$ cat src/rtl/mem_port_arbiter.sv
// Arbitrates a single-port word memory between instruction fetch and data access.
// Data port has fixed priority; each access runs IDLE -> ISSUE -> WAIT(MEM_LAT) -> RESP.
module mem_port_arbiter #(
  parameter int unsigned MEM_LAT = 2,
  parameter int unsigned AW      = 10
) (
  input  logic          clk,
  input  logic          rst,
  input  logic          if_req,
  input  logic [31:0]   if_addr,
  output logic [31:0]   if_rdata,
  output logic          if_ready,
  input  logic          dm_req,
  input  logic          dm_we,
  input  logic [31:0]   dm_addr,
  input  logic [31:0]   dm_wdata,
  output logic [31:0]   dm_rdata,
  output logic          dm_ready,
  output logic          mem_en,
  output logic          mem_we,
  output logic [AW-1:0] mem_addr,
  output logic [31:0]   mem_wdata,
  input  logic [31:0]   mem_rdata,
  output logic          stall_if,
  output logic          stall_mem,
  output logic          busy
);

  localparam int unsigned CW = 4;
  localparam logic [CW-1:0] LAT_LAST = CW'(MEM_LAT);

  typedef enum logic [1:0] {
    S_IDLE  = 2'd0,
    S_ISSUE = 2'd1,
    S_WAIT  = 2'd2,
    S_RESP  = 2'd3
  } state_e;

  typedef enum logic {
    OWN_IF = 1'b0,
    OWN_DM = 1'b1
  } owner_e;

  state_e          state_q,     state_d;
  owner_e          owner_q,     owner_d;
  logic [CW-1:0]   cnt_q,       cnt_d;
  logic            we_q,        we_d;
  logic            mem_en_q,    mem_en_d;
  logic            mem_we_q,    mem_we_d;
  logic [AW-1:0]   mem_addr_q,  mem_addr_d;
  logic [31:0]     mem_wdata_q, mem_wdata_d;
  logic [31:0]     if_rdata_q,  if_rdata_d;
  logic [31:0]     dm_rdata_q,  dm_rdata_d;
  logic            if_ready_q,  if_ready_d;
  logic            dm_ready_q,  dm_ready_d;
  logic            busy_q,      busy_d;

  // Byte-offset and out-of-range address bits are intentionally dropped.
  logic unused_addr_bits;
  assign unused_addr_bits = ^{if_addr[31:AW+2], if_addr[1:0],
                              dm_addr[31:AW+2], dm_addr[1:0]};

  // Next-state and output logic; requests are only looked at in IDLE.
  always_comb begin
    state_d     = state_q;
    owner_d     = owner_q;
    cnt_d       = cnt_q;
    we_d        = we_q;
    mem_en_d    = 1'b0;
    mem_we_d    = 1'b0;
    mem_addr_d  = mem_addr_q;
    mem_wdata_d = mem_wdata_q;
    if_rdata_d  = if_rdata_q;
    dm_rdata_d  = dm_rdata_q;
    if_ready_d  = 1'b0;
    dm_ready_d  = 1'b0;

    unique case (state_q)
      S_IDLE: begin
        if (dm_req) begin
          owner_d     = OWN_DM;
          we_d        = dm_we;
          mem_addr_d  = dm_addr[AW+1:2];
          mem_wdata_d = dm_wdata;
          mem_en_d    = 1'b1;
          mem_we_d    = dm_we;
          state_d     = S_ISSUE;
        end else if (if_req) begin
          owner_d     = OWN_IF;
          we_d        = 1'b0;
          mem_addr_d  = if_addr[AW+1:2];
          mem_en_d    = 1'b1;
          state_d     = S_ISSUE;
        end
      end
      S_ISSUE: begin
        cnt_d   = CW'(1);
        state_d = S_WAIT;
      end
      S_WAIT: begin
        if (cnt_q == LAT_LAST) begin
          // Read data is valid only in the final wait cycle.
          if (!we_q) begin
            if (owner_q == OWN_DM) dm_rdata_d = mem_rdata;
            else                   if_rdata_d = mem_rdata;
          end
          if (owner_q == OWN_DM) dm_ready_d = 1'b1;
          else                   if_ready_d = 1'b1;
          state_d = S_RESP;
        end else begin
          cnt_d = cnt_q + CW'(1);
        end
      end
      S_RESP: begin
        cnt_d   = '0;
        state_d = S_IDLE;
      end
      default: state_d = S_IDLE;
    endcase

    busy_d = (state_d != S_IDLE);
  end

  always_ff @(posedge clk or negedge rst) begin
    if (!rst) begin
      state_q     <= S_IDLE;
      owner_q     <= OWN_IF;
      cnt_q       <= '0;
      we_q        <= 1'b0;
      mem_en_q    <= 1'b0;
      mem_we_q    <= 1'b0;
      mem_addr_q  <= '0;
      mem_wdata_q <= '0;
      if_rdata_q  <= '0;
      dm_rdata_q  <= '0;
      if_ready_q  <= 1'b0;
      dm_ready_q  <= 1'b0;
      busy_q      <= 1'b0;
    end else begin
      state_q     <= state_d;
      owner_q     <= owner_d;
      cnt_q       <= cnt_d;
      we_q        <= we_d;
      mem_en_q    <= mem_en_d;
      mem_we_q    <= mem_we_d;
      mem_addr_q  <= mem_addr_d;
      mem_wdata_q <= mem_wdata_d;
      if_rdata_q  <= if_rdata_d;
      dm_rdata_q  <= dm_rdata_d;
      if_ready_q  <= if_ready_d;
      dm_ready_q  <= dm_ready_d;
      busy_q      <= busy_d;
    end
  end

  assign if_rdata  = if_rdata_q;
  assign if_ready  = if_ready_q;
  assign dm_rdata  = dm_rdata_q;
  assign dm_ready  = dm_ready_q;
  assign mem_en    = mem_en_q;
  assign mem_we    = mem_we_q;
  assign mem_addr  = mem_addr_q;
  assign mem_wdata = mem_wdata_q;
  assign busy      = busy_q;

  // Stalls feed the hazard unit directly, so they are combinational.
  assign stall_if  = if_req & ~if_ready_q;
  assign stall_mem = dm_req & ~dm_ready_q;

endmodule

$ cat config.mk
export PLATFORM = asap7
export DESIGN_NAME = mem_port_arbiter
export DESIGN_NICKNAME = d
export VERILOG_FILES = /design/src/rtl/mem_port_arbiter.sv
export SDC_FILE = /design/constraint.sdc
export NUM_CORES = 1
export LEC_CHECK = 0
export BUFFER_PORTS_ARGS = -buffer_cell BUFx2_ASAP7_75t_R
export CORE_MARGIN = 1
export CORE_UTILIZATION = 50
export CORNER = TC
export CTS_BUF_LIST = BUFx4_ASAP7_75t_R BUFx8_ASAP7_75t_R
export DETAILED_ROUTE_END_ITERATION = 10
export PLACE_DENSITY = 0.82
export SLEW_MARGIN = 20
export SYNTH_ARGS = -nofsm -noshare
export SYNTH_HDL_FRONTEND = slang
export SYNTH_SLANG_ARGS = --single-unit
$ cat constraint.sdc
# times in ps, capacitances in fF
create_clock -name clk -period 250 [get_ports clk]
set_input_delay 12.5 -clock clk [delete_from_list [all_inputs] [get_ports clk]]
set_output_delay 12.5 -clock clk [all_outputs]
set_load 10 [all_outputs]
# ---- Word-level counts from Yosys, hierarchy flattened
# Index checks and enable logic that the tools add are counted.
dict set report op_classes {
  n_addsub 1
  n_mul 0
  n_div 0
  order_cmp 0
  eq_ne 5
  shift 0
  mux 22
  bitwise 6
  n_reduce_logical 9
}
# cell n
set op_table {}
lappend op_table {{$mux W10} 2}
lappend op_table {{$mux W1} 14}
lappend op_table {{$pmux W4 S3} 1}
lappend op_table {{$pmux W2 S4} 1}
lappend op_table {{$reduce_and A4 Y1} 2}
lappend op_table {{$mux W2} 3}
lappend op_table {{$reduce_and A2 Y1} 3}
lappend op_table {{$add A4 B1 Y4 const B} 1}
lappend op_table {{$eq A2 B2 Y1 const B} 2}
lappend op_table {{$eq A4 B2 Y1 const B} 1}
lappend op_table {{$mux W4} 1}
lappend op_table {{$not A1 Y1} 4}
lappend op_table {{$reduce_bool A2 Y1} 2}
lappend op_table {{$reduce_bool A3 Y1} 1}
lappend op_table {{$and A1 B1 Y1} 2}
lappend op_table {{$eq A2 B1 Y1 const B} 1}
lappend op_table {{$logic_not A2 Y1} 1}
lappend op_table {{$ne A2 B2 Y1 const B} 1}
dict set report word_totals {
  register_bits 119
  latchBits 0
  ramBits 0
  rom_bits 0
  input_bits 133
  output_inout_bits 113
  wordCells 56
  n_memories 0
}

# ---- Depth between registers and ports, before layout
dict set report depth {
  depth_word 4
  ltp_mapped 7
  ltp_nobuf 5
}

# ---- Least setup slack after synthesis
# Ideal clock, no wire load.
dict set report synth_path {
  kind {reg-to-reg}
  from {register state_q[1]}
  to {register if_rdata_q[29], in the netlist if_rdata[29]}
  setup_time_ps 20.0
  arrival_ps 214.0
  required_ps 230.0
  slack_ps 16.0
  path_stages_with_launch 7
  n_path_buf 3
  period_less_slack_ps 234.0
  cell_sequence {DFFASRHQNx1 > BUFx6f > NOR2x2 > AND5x2 > BUFx12f > BUFx3 > OA21x2}
}
dict set report synth_between {
  elab_chain_cells 2
}
# item line_no
set synth_rtl {}
lappend synth_rtl {{from (decl)} 44} ;# state_e state_q, state_d;
lappend synth_rtl {{from (signal assigned)} 140} ;# state_q <= state_d;
lappend synth_rtl {{$eq A2 B2 Y1} 78} ;# unique case (state_q)
lappend synth_rtl {{$reduce_and A4 Y1 (no line)} --}
lappend synth_rtl {{to (signal assigned)} 148} ;# if_rdata_q <= if_rdata_d;
lappend synth_rtl {{to (decl)} 52} ;# logic [31:0] if_rdata_q, if_rdata_d;
# No other way between the ends.
# A chain may end at the register's enable or synchronous reset.

# ---- Worst setup path after layout
dict set report layout_path {
  from {register state_q[1]}
  to {register mem_wdata_q[24], in the netlist mem_wdata[24]}
}
dict set report layout_between {
  elab_chain_cells 2
}
# item line_no
set layout_rtl {}
lappend layout_rtl {{$logic_not A2 Y1} 78}
lappend layout_rtl {{$reduce_and A2 Y1 (no line)} --}
lappend layout_rtl {{to (signal assigned)} 147} ;# mem_wdata_q <= mem_wdata_d;
lappend layout_rtl {{to (decl)} 51} ;# logic [31:0] mem_wdata_q, mem_wdata_d;
# No other way between the ends.

==> impl_results.md <==
* Worst Min Path Start: dm_wdata[2]
* CP max FO at 33
* Die width at 14.6 microns
* Commonest cells in the netlist: INVx1 (124), DFFASRHQNx1 (119), NOR2x1 (63), AO21x2 (55), AO21x1 (42)
* Clk Latency, worst-skew pair at 76 ps
* Register area share after synthesis at 57.2%
* Cell area after layout at 120 sq um
* Ports at 246
* Post-Syn Area at 78.8 sq um
* Diode count at 0
* CTS Buffer Depth at 2
* Status: finished clean
* Pins over their slew limit at 0
* Hold Path Stages at 5
* Top cells by area, synth: DFFASRHQNx1 (57%), AO21x2 (7.1%), NOR2x1 (7.0%), INVx1 (6.9%), AO21x1 (4.7%)
* Final Non-Filler Cells at 1176
* Hold path endpoint: mem_wdata[2]
* Initial core utilization at 50.7%
* Tot Pwr at 3.75 mW
* Core Region at 156 sq um
* Slew HR at 44.2%
* Mean routed wirelength per cell at 1.65 microns
* Critical path class: flop to flop
* Num CTS Buffers at 17
* Most common cell in the netlist: INVx1
* Crit-path cells: BUFx3 -> AND3x1 -> BUFx6f -> OR2x2 -> OA21x2 -> BUFx2
* Crit path DAT at 305 ps
* CP required at 307 ps
* Synth-to-Final Area Change at 52.0%
* Final setup vio count at 0
* Iteration-0 DRC Markers at 189
* GPL Wtd Cong at 0.556
* Cell Rows at 46
* Synth area leader: DFFASRHQNx1
* Final hold violation count at 0
* DRT M2 WL at 608 microns
* M3 WL at 980 microns
* Max Clock Freq at 4.04 GHz
* Drc violations at 0
* Tot GR Track Use at 10.9%
* WL final at 1940 microns
* Worst setup SP type: flop
* Share of cells above drive strength 1 at 53.8%
* Nets at 1205
* Critical path buffers and inverters at 3
* TritonCTS clock tree: done
* Most common flop cell mapped by yosys: DFFASRHQNx1
* CTS root buf: BUFx4
* Yosys warns at 1
* Worst Tran Pin Value at 179 ps
* Synth top area share at 57.2%
* Detail Route Antenna Nets at 0
* R2r worst-path depth at 6
* DPL Wire Length at 1160 microns
* CP top delay family: buffers and inverters
* Slowest Stage Delay on Critical Path at 71 ps
* Crit path max-delay cell type: DFFASRHQNx1
* DR vias at 6742
* Setup TNS at 0 ps
* Flops & latches, synth at 119
* RSZ-0062 raised after global routing: no
* R2R Setup Slk at 3 ps
* Fin crit share at 99.0%
* Cell variety after synth at 24
* Period minus WS final at 247 ps
* Power Density at 31300 nW/um^2
* Worst R2R Start: state_q[1]
* Placed Cells at 930
* Clock H-tree levels at 4
* M4 WL post-DR at 256 microns
* Clk_skew at 4.44 ps
* Cells after Synth at 527
* Critical path capture point type: flop
* End of the worst register-to-register path: mem_wdata[24]
* Drt first pass iters at 4
* Fill cells at 663
* Worst VDD drop at 7.63 mV
* Total die area at 212 sq um
* Synth async-reset ratio at 100%
* Syn Area/Cell at 0.150 sq um
* Worst hold path class: input port to flop
* Largest net degree at the start of global routing at 39
* Port bufs at 201
* Static leakage at 86.4 nW
* Die Span Y at 14.6 microns
* Total grt overflow at 0
* Max Cap Viol at 0
* Clock transition at path regs at 15 ps
* Dpl cell area at 99.9 sq um
* First-pass GRT wire length at 2980 microns
* CTS sink count at 119
* Drt via density at 5.73
* Vias in the first global route at 6338
-- stage by stage --
stage | utilization (%) | hold WS (ps) | worst slack [ps]
final | 77.0 | 6.53 | 2.57
after global routing | 77.0 | 1.63 | 0.0848
after CTS | 76.0 | -26.5 | 5.59
after detailed placement | 64.2 | 35.7 | 4.13
after global placement | 64.2 | 36.3 | 8.99
after floorplan | - | -8.66 | 16.0
-- what timing repair did --
action	in CTS	in global routing
endpoints found under the setup margin	0	15
resized for setup	0	2
endpoints found under the hold margin	150	10
setup buffers	0	1
hold buffers	194	20
-- how the worst max path moves through the flow --
stage	slack (ps)	startpoint	depth (start not counted)	end
global placement	9	state_q[1]	6	mem_addr[8]
CTS	6	state_q[1]	6	mem_wdata[24]
finish	3	state_q[1]	6	mem_wdata[24]
floorplan	16	state_q[1]	6	if_rdata[29]
global route	0.08	state_q[1]	6	mem_wdata[24]
detailed placement	4	state_q[1]	6	mem_addr[8]
-- cell families after synthesis --
kind of cell / after synthesis / share of synthesized area [%]
AO/OA/AOI/OAI: 122 / 15.4
flip-flops: 119 / 57.2
AND/OR/NAND/NOR: 131 / 15.2
buffers and inverters: 152 / 11.7
XOR/XNOR: 2 / 0.407
other: 1 / 0.0555
-- area by class of cell --
| class | instances | area, sq um | share of cell area [%] |
|---|---|---|---|
| flip-flops and latches | 119 | 45.1 | 37.6 |
| repair buffers | 435 | 32.7 | 27.2 |
| multi-input cells | 255 | 24.5 | 20.4 |
| inverters | 125 | 5.50 | 4.59 |
| tie cells | 119 | 5.21 | 4.34 |
| clock buffers | 22 | 3.63 | 3.03 |
| well taps | 92 | 2.68 | 2.24 |
| clock inverters | 9 | 0.612 | 0.511 |
-- flip-flops by register name, summed over array words and instances, names as in the netlist, 2 cells and up --
name	count
dm_rdata	32
if_rdata	32
state_q	2
mem_addr	10
cnt_q	4
mem_wdata	32
-- layout by cell type (no fill, tap or decap), drive strengths merged --
cell type    n
AND3         4
OA211       10
INV        134
OA21         2
DFFASRHQN  119
AND2        40
AND5         2
OR3          1
AOI21       10
NAND2       16
TIEHI      119
OAI21        3
BUF        457
OR2          4
AO21        97
NOR2        64
XOR2         2
-- tightest hold or removal path, delay by kind of cell --
family	cells	cell delay, ps
compound gates	1	17
simple gates	1	18
buf+inv	3	48
-- power by group --
group | leakage [nW] | internal (mW) | total (mW) | switching [mW]
Combinational | 61.1 | 0.715 | 2.16 | 1.44
Clock | 5.51 | 0.287 | 0.500 | 0.213
Sequential | 19.8 | 0.925 | 1.10 | 0.172
Total | 86.4 | 1.93 | 3.75 | 1.83
-- per-layer routing --
metal	GRT usage, %	up-vias	part of all wire [%]
M4	4.11	113	13
M5	4.27	0	4.8
M1	-	2552	-
M6	0	0	0
M7	0	-	0
M2	22.7	3521	31
M3	22.4	556	51
No activity file was read; power rests on OpenSTA's default activity.
